## src/rtl/rstreq_ctrl.sv

```systemverilog
// Reset request controller: debounced button, watchdog and keyed software
// triggers produce one fixed-length rstreq pulse with the winning cause recorded.
module rstreq_ctrl #(
  parameter int DEBOUNCE_BITS = 16,
  parameter int PULSE_LEN     = 8,
  parameter int WDT_BITS      = 24
) (
  input  logic       clk,
  input  logic       resetn,
  input  logic       btn_rstn,
  input  logic       sw_rst_req,
  input  logic [7:0] sw_rst_key,
  input  logic       wdt_enable,
  input  logic       wdt_kick,
  output logic       rstreq,
  output logic [1:0] rst_cause,
  output logic       busy
);
  localparam logic [7:0] SW_KEY       = 8'hA5;
  localparam logic [7:0] PULSE_LAST   = 8'(PULSE_LEN - 1);
  localparam logic [7:0] HOLDOFF_LAST = 8'd15;
  localparam logic [1:0] CAUSE_BTN    = 2'b01;
  localparam logic [1:0] CAUSE_WDT    = 2'b10;
  localparam logic [1:0] CAUSE_SW     = 2'b11;

  typedef enum logic [1:0] {
    S_IDLE    = 2'd0,
    S_ASSERT  = 2'd1,
    S_HOLDOFF = 2'd2
  } state_t;

  logic                     r_btn_meta;
  logic                     r_btn_sync;
  logic                     r_btn_db;
  logic [DEBOUNCE_BITS-1:0] r_db_cnt;
  logic [WDT_BITS-1:0]      r_wdt_cnt;
  state_t                   r_state;
  state_t                   w_state_next;
  logic [7:0]               r_cnt;
  logic [7:0]               w_cnt_next;
  logic [1:0]               r_cause;
  logic [1:0]               w_cause_next;
  logic                     r_rstreq;
  logic                     w_rstreq_next;
  logic                     r_busy;
  logic                     w_db_full;
  logic                     w_btn_trig;
  logic                     w_wdt_trig;
  logic                     w_sw_trig;
  logic                     w_any_trig;

  assign w_db_full  = &r_db_cnt;
  // The button fires on the very cycle the debounced level commits to low.
  assign w_btn_trig = (r_btn_sync != r_btn_db) && w_db_full && !r_btn_sync;
  assign w_wdt_trig = (r_state == S_IDLE) && (&r_wdt_cnt);
  assign w_sw_trig  = sw_rst_req && (sw_rst_key == SW_KEY);
  assign w_any_trig = w_btn_trig || w_wdt_trig || w_sw_trig;

  always_ff @(posedge clk or negedge resetn) begin
    if (!resetn) begin
      r_btn_meta <= 1'b1;
      r_btn_sync <= 1'b1;
      r_btn_db   <= 1'b1;
      r_db_cnt   <= '0;
    end else begin
      r_btn_meta <= btn_rstn;
      r_btn_sync <= r_btn_meta;
      if (r_btn_sync == r_btn_db) begin
        r_db_cnt <= '0;
      end else if (w_db_full) begin
        r_btn_db <= r_btn_sync;
        r_db_cnt <= '0;
      end else begin
        r_db_cnt <= r_db_cnt + DEBOUNCE_BITS'(1);
      end
    end
  end

  // Cleared on the trigger edge too, so no stale count survives into ASSERT.
  always_ff @(posedge clk or negedge resetn) begin
    if (!resetn) begin
      r_wdt_cnt <= '0;
    end else if ((r_state != S_IDLE) || w_any_trig || !wdt_enable || wdt_kick) begin
      r_wdt_cnt <= '0;
    end else if (!(&r_wdt_cnt)) begin
      r_wdt_cnt <= r_wdt_cnt + WDT_BITS'(1);
    end
  end

  always_comb begin
    w_state_next  = r_state;
    w_cnt_next    = r_cnt;
    w_cause_next  = r_cause;
    w_rstreq_next = 1'b0;
    case (r_state)
      S_IDLE: begin
        if (w_any_trig) begin
          w_state_next  = S_ASSERT;
          w_cnt_next    = PULSE_LAST;
          w_rstreq_next = 1'b1;
          if (w_btn_trig)      w_cause_next = CAUSE_BTN;
          else if (w_wdt_trig) w_cause_next = CAUSE_WDT;
          else                 w_cause_next = CAUSE_SW;
        end
      end
      S_ASSERT: begin
        if (r_cnt == 8'd0) begin
          w_state_next = S_HOLDOFF;
          w_cnt_next   = 8'd0;
        end else begin
          w_cnt_next    = r_cnt - 8'd1;
          w_rstreq_next = 1'b1;
        end
      end
      S_HOLDOFF: begin
        // Counts consecutive released cycles; a held button restarts it.
        if (!r_btn_db) begin
          w_cnt_next = 8'd0;
        end else if (r_cnt == HOLDOFF_LAST) begin
          w_state_next = S_IDLE;
          w_cnt_next   = 8'd0;
        end else begin
          w_cnt_next = r_cnt + 8'd1;
        end
      end
      default: begin
        w_state_next = S_IDLE;
        w_cnt_next   = 8'd0;
      end
    endcase
  end

  always_ff @(posedge clk or negedge resetn) begin
    if (!resetn) begin
      r_state  <= S_IDLE;
      r_cnt    <= 8'd0;
      r_cause  <= 2'b00;
      r_rstreq <= 1'b0;
      r_busy   <= 1'b0;
    end else begin
      r_state  <= w_state_next;
      r_cnt    <= w_cnt_next;
      r_cause  <= w_cause_next;
      r_rstreq <= w_rstreq_next;
      r_busy   <= (w_state_next != S_IDLE);
    end
  end

  assign rstreq    = r_rstreq;
  assign rst_cause = r_cause;
  assign busy      = r_busy;

endmodule

```

## config.mk

```make
export PLATFORM = ihp-sg13g2
export DESIGN_NAME = rstreq_ctrl
export DESIGN_NICKNAME = d
export VERILOG_FILES = /design/src/rtl/rstreq_ctrl.sv
export SDC_FILE = /design/constraint.sdc
export NUM_CORES = 1
export LEC_CHECK = 0
export ABC_AREA = 0
export BUFFER_PORTS_ARGS = -buffer_cell sg13g2_buf_4
export CORE_MARGIN = 18
export CORE_UTILIZATION = 50
export CTS_CLUSTER_SIZE = 6
export DETAILED_ROUTE_END_ITERATION = 8
export PLACE_DENSITY = 0.7
export SYNTH_ARGS = -nofsm -noshare
export SYNTH_HDL_FRONTEND = slang
export SYNTH_SLANG_ARGS = --single-unit
```

## constraint.sdc

```tcl
create_clock -name clk -period 2.5 [get_ports clk]
set_input_delay 0.5 -clock clk [delete_from_list [all_inputs] [get_ports clk]]
set_output_delay 0.5 -clock clk [all_outputs]
set_load 0.05 [all_outputs]
```

==> results of run 1 <==
-- registers in the layout (all words and copies together) (netlist names) --
| register | count |
|---|---|
| busy | 1 |
| r_btn_db | 1 |
| r_btn_meta | 1 |
| r_btn_sync | 1 |
| r_cnt | 8 |
| r_db_cnt | 16 |
| r_state | 1 |
| r_wdt_cnt | 24 |
| rst_cause | 2 |
| rstreq | 1 |
-- placed cells by master (no fill, tap or decap), drive strengths merged, types with 10 or more instances in the layout --
master	Yosys	routed
inv	12	12
o21ai	10	10
nand3	16	16
nand4	12	12
nor2	55	55
dfrbpq	56	56
buf	9	45
xor2	25	25
nor3	10	10
nand2	25	25
xnor2	13	13
-- through the flow --
step / instances / total power, mW / setup WS (ns)
3_5_place_dp: 333 / 1.47 / 0.523
5_1_grt: 342 / 1.83 / 0.338
6_report: 342 / 1.77 / 0.628
4_1_cts: 342 / 1.78 / 0.610
2_1_floorplan: 306 / 1.42 / 1.02
3_3_place_gp: 333 / 1.47 / 0.692
-- per-layer routing --
layer   up-vias  routed length [µm]  track usage (%)
Metal5        -                   0                0
Metal4        0                 196                0
Metal3       36                3610             9.24
Metal2      991                4090             15.4
Metal1     1165                   -                -
-- layout make-up --
class                           instances  area [µm²]
Sequential cell                        56        2740
Multi-Input combinational cell        229        2360
Inverter                               12        65.3
Timing Repair Buffer                   36         385
Clock buffer                            9         131
Fill cell                             584        4800
-- cells by family after synthesis --
logic type	count (synthesis)	share of synthesized area (%)
flops	56	51.7
buf+inv	21	3.69
compound gates	30	5.81
simple gates	157	26.2
xor+xnor	38	10.4
mux	4	2.12
-- worst register-to-register path, delay by kind of cell (launching register included) --
kind                   cells  stage delay, ns
and+or+nand+nor            4            0.71
buffers and inverters      3            0.51
AOI/OAI and AO/OA          1            0.30
DFF                        1            0.24
-- Yosys cell counts --
library cell / n / share of area (%)
xor2_1: 25 / 6.8
and4_2: 3 / 0.92
mux2_1: 2 / 0.68
or2_1: 3 / 0.51
a21oi_1: 8 / 1.4
a221oi_1: 2 / 0.55
nand4_1: 12 / 2.5
a22oi_1: 6 / 1.2
nor4_2: 1 / 0.41
nor2_1: 54 / 7.4
nand2_1: 25 / 3.4
nand3b_1: 1 / 0.24
buf_8: 4 / 1.8
and4_1: 3 / 0.82
nor2b_1: 3 / 0.51
or4_1: 2 / 0.55
buf_1: 5 / 0.68
inv_1: 12 / 1.2
xnor2_1: 13 / 3.6
o21ai_1: 10 / 1.7
and2_1: 8 / 1.4
a21o_1: 4 / 0.96
mux4_1: 2 / 1.4
nor3_1: 10 / 1.7
nor2_2: 1 / 0.21
and3_1: 2 / 0.48
nand2b_1: 6 / 1.0
nand3_1: 16 / 2.7
nor4_1: 6 / 1.2
or3_1: 1 / 0.24
dfrbpq_1: 56 / 52
-- final timing paths --
| check | to | depth (start not counted) |
|---|---|---|
| setup / recovery | r_wdt_cnt[3] | 8 |
| hold / removal | r_btn_sync | 0 |
| setup reg to reg | r_wdt_cnt[3] | 8 |
| hold reg to reg | r_btn_sync | 0 |
| max in group asynchronous | busy | 3 |
| min in group asynchronous | r_wdt_cnt[2] | 1 |
-- report_power, final --
group / switching, mW / total [mW] / internal, mW
sequential: 0.0278 / 1.29 / 1.26
clock: 0.185 / 0.319 / 0.133
combinational: 0.0957 / 0.171 / 0.0750
total: 0.309 / 1.77 / 1.47
==> impl_metrics.json, run 1 <==
{
  "avgSynthCellArea_um2": 17.3,
  "ys_ff_latch": 56,
  "finalSetupViolCount": 0,
  "drive_gt1_share_pct": 9.06,
  "tightestPinTransition_ns": 0.406,
  "vias": 2192,
  "yosys_warnings": 1,
  "die_x_um": 139,
  "slowest_stage": "nor3_1",
  "crit_family": "simple AND/OR/NAND/NOR gates",
  "drv_cap": 0,
  "cts_setup_buffers": 0,
  "numCtsBuffers": 9,
  "worst_ep_required_time_ns": 2.62,
  "p_leak_nw": 320,
  "ys_seq_area_share_pct": 51.7,
  "slowest_delay_ns": 0.31,
  "grt_pass1_vias": 2210,
  "crit_buf_inv": 3,
  "drt_iter0_drc": 160,
  "clockBufferDepth": 2,
  "first_pass_iters": 4,
  "stdcell_area_um2": 5690,
  "n_tap_cell": 0,
  "grt_max_degree": 9,
  "crit_chain": "nand4_1 -> buf_1 -> nor3_1 -> a221oi_1 -> nand4_1 -> buf_1 -> buf_1 -> nor2_1",
  "wl_per_cell_um": 23.1,
  "rrSetupSlack_ns": 0.63,
  "final-max-slew-violation-count": 0,
  "placed_area_um2": 5560,
  "core_area_um2": 10500,
  "cp-end-kind": "flop",
  "std_cell_rows": 27,
  "cts_tree": "built",
  "hp-class": "flop to flop",
  "max_slew_margin_pct": 83.8,
  "worstPathArrival_ns": 1.99,
  "io_pins": 18,
  "peakVddDrop_uv": 2530,
  "start_kind": "flop",
  "final.setup.tns_ns": 0,
  "antenna_cells": 0,
  "final_nets": 358,
  "cts_sinks": 56,
  "p_per_area_nw_per_um2": 312,
  "crit_type": "flop to flop",
  "post-route-util_pct": 54.3,
  "status": "complete, no violations",
  "hpwl_um": 6010,
  "synth_area_um2": 5300,
  "rsz0062_at_grt": "no",
  "cts_root_buf": "buf_4",
  "min_from": "r_btn_meta",
  "synth_nets": 320,
  "postSynthCellCount": 306,
  "fanout_violations": 0,
  "cp_max_fo": 8,
  "grt_antenna_before_repair": 0,
  "io_buffer_count": 17,
  "antenna_left": 0,
  "drcViolationCount": 0,
  "grt_overflow": 0,
  "dieArea_um2": 19300,
  "wirelength_um": 7890,
  "whs_ns": 0.197,
  "critPathLaunch": "r_db_cnt[0]",
  "grt_util_all_layers_pct": 5.97,
  "gp_congestion": 0.549,
  "die-height_um": 139,
  "initial_utilization_pct": 50.6,
  "grt_first_pass_wirelength_um": 13300,
  "syn_to_final_growth_pct": 7.25,
  "fin_crit_sh_pct": 74.9,
  "crit_top_cell": "buf_1",
  "min_period_ns": 1.87,
  "htreeDepth": 3,
  "r2r-start": "r_db_cnt[0]",
  "yosysUniqueCellTypes": 31,
  "max_freq_ghz": 0.534,
  "cts_resized": 0,
  "cts.clk_slew.worst_paths_ns": 0.05,
  "timing_hold_violations_final": 0,
  "clk_latency_ns": 0.24,
  "vias_per_cell": 6.41,
  "holdBufCountCts": 0,
  "clock_skew_ns": 0.00821
}
Note: power is estimated with default switching activity, not from simulation.
==> run 2: changes to the inputs <==
--- a/config.mk
+++ b/config.mk
@@ -5,7 +5,7 @@
 export SDC_FILE = /design/constraint.sdc
 export NUM_CORES = 1
 export LEC_CHECK = 0
-export ABC_AREA = 0
+export ABC_AREA = 1
 export BUFFER_PORTS_ARGS = -buffer_cell sg13g2_buf_4
 export CORE_MARGIN = 18
 export CORE_UTILIZATION = 50
==> constraint.sdc (replaced) <==
create_clock -name clk -period 1.86 [get_ports clk]
set_input_delay 0.372 -clock clk [delete_from_list [all_inputs] [get_ports clk]]
set_output_delay 0.372 -clock clk [all_outputs]
set_load 0.05 [all_outputs]
==> impl_metrics.json, run 2 <==
{
  "htreeDepth": 3,
  "max_slew_margin_pct": 86.2,
  "drive_gt1_share_pct": 13.8,
  "tightestPinTransition_ns": 0.346,
  "vias": 2194,
  "fin_crit_sh_pct": 94.8,
  "yosysTopAreaCell": "dfrbpq_1",
  "seq_power_share_pct": 75.7,
  "std_cell_rows": 26,
  "yosys.area.top_type_share_pct": 54.3,
  "avgSynthCellArea_um2": 15.7,
  "drv_cap": 0,
  "grt_max_degree": 9,
  "mostFrequentLayoutCells": "dfrbpq_1 (54), inv_1 (47), nor2_1 (42), buf_1 (42), nor3_1 (41)",
  "whs_ns": 0.194,
  "drt-metal2-wl_um": 4060,
  "wirelength_um": 7540,
  "n_fill_cell": 521,
  "grt_pass1_vias": 2237,
  "max_freq_ghz": 0.567,
  "first_pass_iters": 4,
  "status": "complete, no violations",
  "p_int_mw": 1.85,
  "clockPowerShare_pct": 22.1,
  "ys.flop_type": "dfrbpq_1",
  "synth_common_cells": "dfrbpq_1 (56), inv_1 (49), nor2_1 (45), nor3_1 (45), nand2_1 (32)",
  "antenna_left": 0,
  "placed_area_um2": 5450,
  "clockBufferDepth": 2,
  "worstPathArrival_ns": 1.88,
  "grt_overflow": 0,
  "io_buffer_count": 17,
  "cts_root_buf": "buf_4",
  "stdcell_area_um2": 5840,
  "vias_per_cell": 5.61,
  "start_kind": "flop",
  "dieArea_um2": 18600,
  "synth_nets": 335,
  "power.switching_mw": 0.280,
  "wl_per_cell_um": 19.3,
  "min_period_ns": 1.76,
  "largest_register_ffs": 24,
  "ys_ff_latch": 56,
  "wl_metal4_um": 166,
  "timing_hold_violations_final": 0,
  "setup_ws_ns": 0.0966,
  "swShare_pct": 13.1,
  "clk_latency_ns": 0.24,
  "regMostFlops": "r_wdt_cnt",
  "synth_area_um2": 5050,
  "yosysMostFrequentCell": "dfrbpq_1",
  "top_regs": "r_wdt_cnt: 24 flops, r_db_cnt: 16 flops, r_cnt: 8 flops",
  "peakVddDrop_uv": 3660,
  "die_x_um": 136,
  "cts_tree": "built",
  "gp_congestion": 0.466,
  "yosysUniqueCellTypes": 20,
  "multi_input_area_um2": 1990,
  "syn_to_final_growth_pct": 15.7,
  "mostFrequentLayoutCell": "dfrbpq_1",
  "holdBufCountCts": 0,
  "worst_ep_required_time_ns": 1.98,
  "n_tap_cell": 0,
  "initial_utilization_pct": 51.5,
  "die-height_um": 136,
  "rsz0062_at_grt": "yes",
  "p_per_area_nw_per_um2": 365,
  "final_nets": 400,
  "drcViolationCount": 0,
  "postSynthCellCount": 321,
  "cp-end-kind": "flop",
  "yosys_warnings": 1,
  "hp-class": "flop to flop",
  "crit_type": "flop to flop",
  "fanout_violations": 0,
  "grt_antenna_before_repair": 0,
  "dp_worst_setup_slack_ns": 0.0179,
  "grt_util_all_layers_pct": 5.97,
  "hpwl_um": 5620,
  "wl_metal3_um": 3310,
  "finalSetupViolCount": 0,
  "ys_seq_area_share_pct": 54.3,
  "io_pins": 18,
  "p_leak_nw": 275,
  "final.setup.tns_ns": 0,
  "drt_iter0_drc": 179,
  "antenna_cells": 0,
  "cts.clk_slew.worst_paths_ns": 0.05,
  "numCtsBuffers": 9,
  "cp_max_fo": 7,
  "final-max-slew-violation-count": 0,
  "cts_sinks": 56,
  "grt_first_pass_wirelength_um": 12600,
  "seq_area_um2": 2750,
  "p_comb_share_pct": 2.2,
  "synth_area_leaders": "dfrbpq_1 (54%), nor3_1 (8.1%), nor2_1 (6.5%)",
  "core_area_um2": 9810,
  "clock_skew_ns": 0.00546
}
[run 2: cell count changes after synthesis, moves of 4 or more]
cell,previous run,this run
and2_1,8,0
inv_1,12,49
nor3_1,10,45
nand2_1,25,32
nor2_1,54,45
nor4_1,6,1
a21o_1,4,0
xor2_1,25,7
[run 2: path summary, 6_finish.rpt]
path	startpoint	end	slack, ns	cells past startpoint
max	r_wdt_cnt[1]	r_cnt[1]	0.1	14
min	r_btn_meta	r_btn_sync	0.19	0
max reg2reg	r_wdt_cnt[1]	r_cnt[1]	0.1	14
min reg2reg	r_btn_meta	r_btn_sync	0.19	0
max in group asynchronous	resetn	r_db_cnt[7]	1.03	3
min in group asynchronous	resetn	r_cnt[1]	0.35	1
[run 2: layout make-up]
cell class / instances / area share (%)
Clock buffer: 16 / 3.11
Inverter: 49 / 4.63
Multi-Input combinational cell: 209 / 34.0
Sequential cell: 56 / 47.0
Timing Repair Buffer: 61 / 11.2
[run 2: metrics by stage]
stage / utilization (%) / power [mW] / instances
finish: 59.5 / 2.13 / 391
global route: 59.5 / 2.20 / 391
CTS: 57.5 / 2.15 / 382
detailed placement: 55.5 / 1.69 / 365
global placement: 55.5 / 1.69 / 365
floorplan: - / 1.65 / 321
[run 2: what timing repair did]
item | CTS | global route
setup endpoints to repair | 15 | 36
setup buffers | 1 | 9
pin swaps | 1 | 9
resized for setup | 0 | 24
gates cloned | 0 | 0
[run 2: kinds of logic after synthesis]
| logic type | Yosys count | share of synthesized area [%] |
|---|---|---|
| AO/OA/AOI/OAI | 20 | 3.80 |
| XOR/XNOR | 23 | 6.61 |
| buffers and inverters | 56 | 7.26 |
| flip-flops | 56 | 54.3 |
| AND/OR/NAND/NOR | 166 | 28.0 |
[run 2: per-layer routing]
layer / part of all wire (%) / vias up / track usage (%)
Metal1: - / 1221 / -
Metal2: 54 / 950 / 15.6
Metal3: 44 / 23 / 9.05
Metal4: 2.2 / 0 / 0
Metal5: 0 / - / 0
[run 2: critical path, stage by stage (launching register included)]
cell and delay (ns):
dfrbpq_2 0.20, nand2_2 0.06, nor3_2 0.08, nand4_1 0.17
nor3_2 0.13, nand4_1 0.20, nor3_2 0.13, nand3_1 0.12
nor2_2 0.08, nand3_1 0.12, nand3_1 0.10, buf_8 0.11
buf_8 0.07, nor2_2 0.02, nor2b_1 0.06
[run 2: power groups by stage]
stage               logic (mW)  registers (mW)  clock network (mW)
floorplan               0.0102            1.64                   0
CTS                     0.0487            1.61               0.488
detailed placement      0.0487            1.64                   0
global placement        0.0473            1.64                   0
finish                  0.0477            1.61               0.471
global route            0.0534            1.61               0.538
==> run 3: changes to the inputs <==
--- a/config.mk
+++ b/config.mk
@@ -5,7 +5,6 @@
 export SDC_FILE = /design/constraint.sdc
 export NUM_CORES = 1
 export LEC_CHECK = 0
-export ABC_AREA = 1
 export BUFFER_PORTS_ARGS = -buffer_cell sg13g2_buf_4
 export CORE_MARGIN = 18
 export CORE_UTILIZATION = 50
==> impl_metrics.json, run 3 (same netlist as run 1, synthesis figures left out) <==
{
  "status": "complete, no violations",
  "finalSetupViolCount": 0,
  "final_nets": 364,
  "hpwl_um": 5620,
  "clockBufferDepth": 2,
  "grt_pass1_vias": 2304,
  "p_per_area_nw_per_um2": 416,
  "syn_to_final_growth_pct": 8.14,
  "cts_setup_buffers": 0,
  "drt_iter0_drc": 152,
  "fin_crit_sh_pct": 78.9,
  "crit_buf_inv": 1,
  "first_pass_iters": 4,
  "power.switching_mw": 0.408,
  "seq_power_share_pct": 72.5,
  "cp-end-kind": "flop",
  "worstPathArrival_ns": 1.58,
  "p_comb_share_pct": 9.7,
  "timing_hold_violations_final": 0,
  "largest_register_ffs": 24,
  "grt_antenna_before_repair": 0,
  "numCtsBuffers": 9,
  "io_pins": 18,
  "top_regs": "r_wdt_cnt: 24 flops, r_db_cnt: 16 flops, r_cnt: 8 flops",
  "start_kind": "flop",
  "max_slew_margin_pct": 83.7,
  "clockPowerShare_pct": 17.8,
  "holdBufCountCts": 0,
  "mostFrequentLayoutCell": "dfrbpq_1",
  "die-height_um": 139,
  "initial_utilization_pct": 50.6,
  "placed_area_um2": 5600,
  "grt_overflow": 0,
  "swShare_pct": 17.1,
  "rsz0062_at_grt": "no",
  "vias": 2187,
  "final.setup.tns_ns": 0,
  "peakVddDrop_uv": 2850,
  "worst_ep_required_time_ns": 1.97,
  "cts_resized": 0,
  "drv_cap": 0,
  "drcViolationCount": 0,
  "htreeDepth": 3,
  "mostFrequentLayoutCells": "dfrbpq_1 (56), nor2_1 (54), buf_4 (26)",
  "max_freq_ghz": 0.681,
  "p_leak_nw": 320,
  "grt_max_degree": 9,
  "io_buffer_count": 17,
  "grt_first_pass_wirelength_um": 12900,
  "slowest_stage": "nand4_1",
  "dieArea_um2": 19300,
  "cts_sinks": 56,
  "drive_gt1_share_pct": 9.48,
  "crit_type": "flop to flop",
  "slowest_delay_ns": 0.41,
  "regMostFlops": "r_wdt_cnt",
  "die_x_um": 139,
  "antenna_left": 0,
  "n_tap_cell": 0,
  "hp-class": "flop to flop",
  "clock_skew_ns": 0.00565,
  "grt_util_all_layers_pct": 5.75,
  "setup_ws_ns": 0.392,
  "cp_max_fo": 8,
  "stdcell_area_um2": 5740,
  "crit_family": "simple AND/OR/NAND/NOR gates",
  "fanout_violations": 0,
  "core_area_um2": 10500,
  "n_fill_cell": 574,
  "cts.clk_slew.worst_paths_ns": 0.05,
  "crit_chain": "nand2b_1 -> nor4_1 -> a221oi_1 -> nand4_1 -> buf_2 -> nor2_1",
  "tightestPinTransition_ns": 0.408,
  "final-max-slew-violation-count": 0,
  "vias_per_cell": 6.28,
  "wirelength_um": 7450,
  "dp_worst_setup_slack_ns": 0.269,
  "clk_latency_ns": 0.24,
  "cts_tree": "built",
  "wl_per_cell_um": 21.4,
  "p_int_mw": 1.97,
  "std_cell_rows": 27,
  "antenna_cells": 0,
  "min_period_ns": 1.47,
  "cts_root_buf": "buf_4",
  "gp_congestion": 0.549
}
run 3: changes by cell type in the layout (fill, tap and decap cells not counted), moves of 4 or more:
cell	delta
a21o_1	+4
and2_1	+8
buf_1	-19
buf_8	-5
inv_1	-35
nand2_1	-6
nor2_1	+12
nor3_1	-31
nor3_2	-7
nor4_1	+5
xor2_1	+18
run 3: worst paths after layout:
check / from / end / slack, ns / depth (start not counted)
max: r_btn_db / r_wdt_cnt[22] / 0.39 / 6
min: r_btn_meta / r_btn_sync / 0.20 / 0
max reg2reg: r_btn_db / r_wdt_cnt[22] / 0.39 / 6
min reg2reg: r_btn_meta / r_btn_sync / 0.20 / 0
max in group asynchronous: resetn / r_db_cnt[0] / 1.01 / 3
min in group asynchronous: resetn / r_wdt_cnt[22] / 0.34 / 1
run 3: layer usage:
layer / vias up / routed length (µm) / global-route usage [%]
Metal2: 976 / 3850 / 14.3
Metal1: 1179 / - / -
Metal5: - / 0 / 0
Metal4: 0 / 143 / 0.0243
Metal3: 32 / 3460 / 9.26
run 3: per-stage QoR:
step	hold WS (ns)	utilization (%)	cells	total power, mW
after floorplan	0.184	-	306	1.91
after global placement	0.184	53.5	339	1.98
final	0.202	54.7	348	2.38
after global routing	0.213	54.7	348	2.47
after CTS	0.204	54.7	348	2.40
after detailed placement	0.190	53.5	339	1.98
run 3: cell type report:
cell class / instances / area, µm² / area share (%)
flip-flops and latches: 56 / 2740 / 47.8
multi-input cells: 229 / 2360 / 41.2
repair buffers: 42 / 432 / 7.53
clock buffers: 9 / 131 / 2.28
inverters: 12 / 65.3 / 1.14
run 3: power groups by stage:
| stage | logic (mW) | clock network (mW) | registers, mW |
|---|---|---|---|
| floorplan | 0.162 | 0 | 1.75 |
| global placement | 0.232 | 0 | 1.75 |
| detailed placement | 0.232 | 0 | 1.75 |
| CTS | 0.233 | 0.438 | 1.73 |
| global route | 0.259 | 0.481 | 1.73 |
| finish | 0.232 | 0.423 | 1.73 |
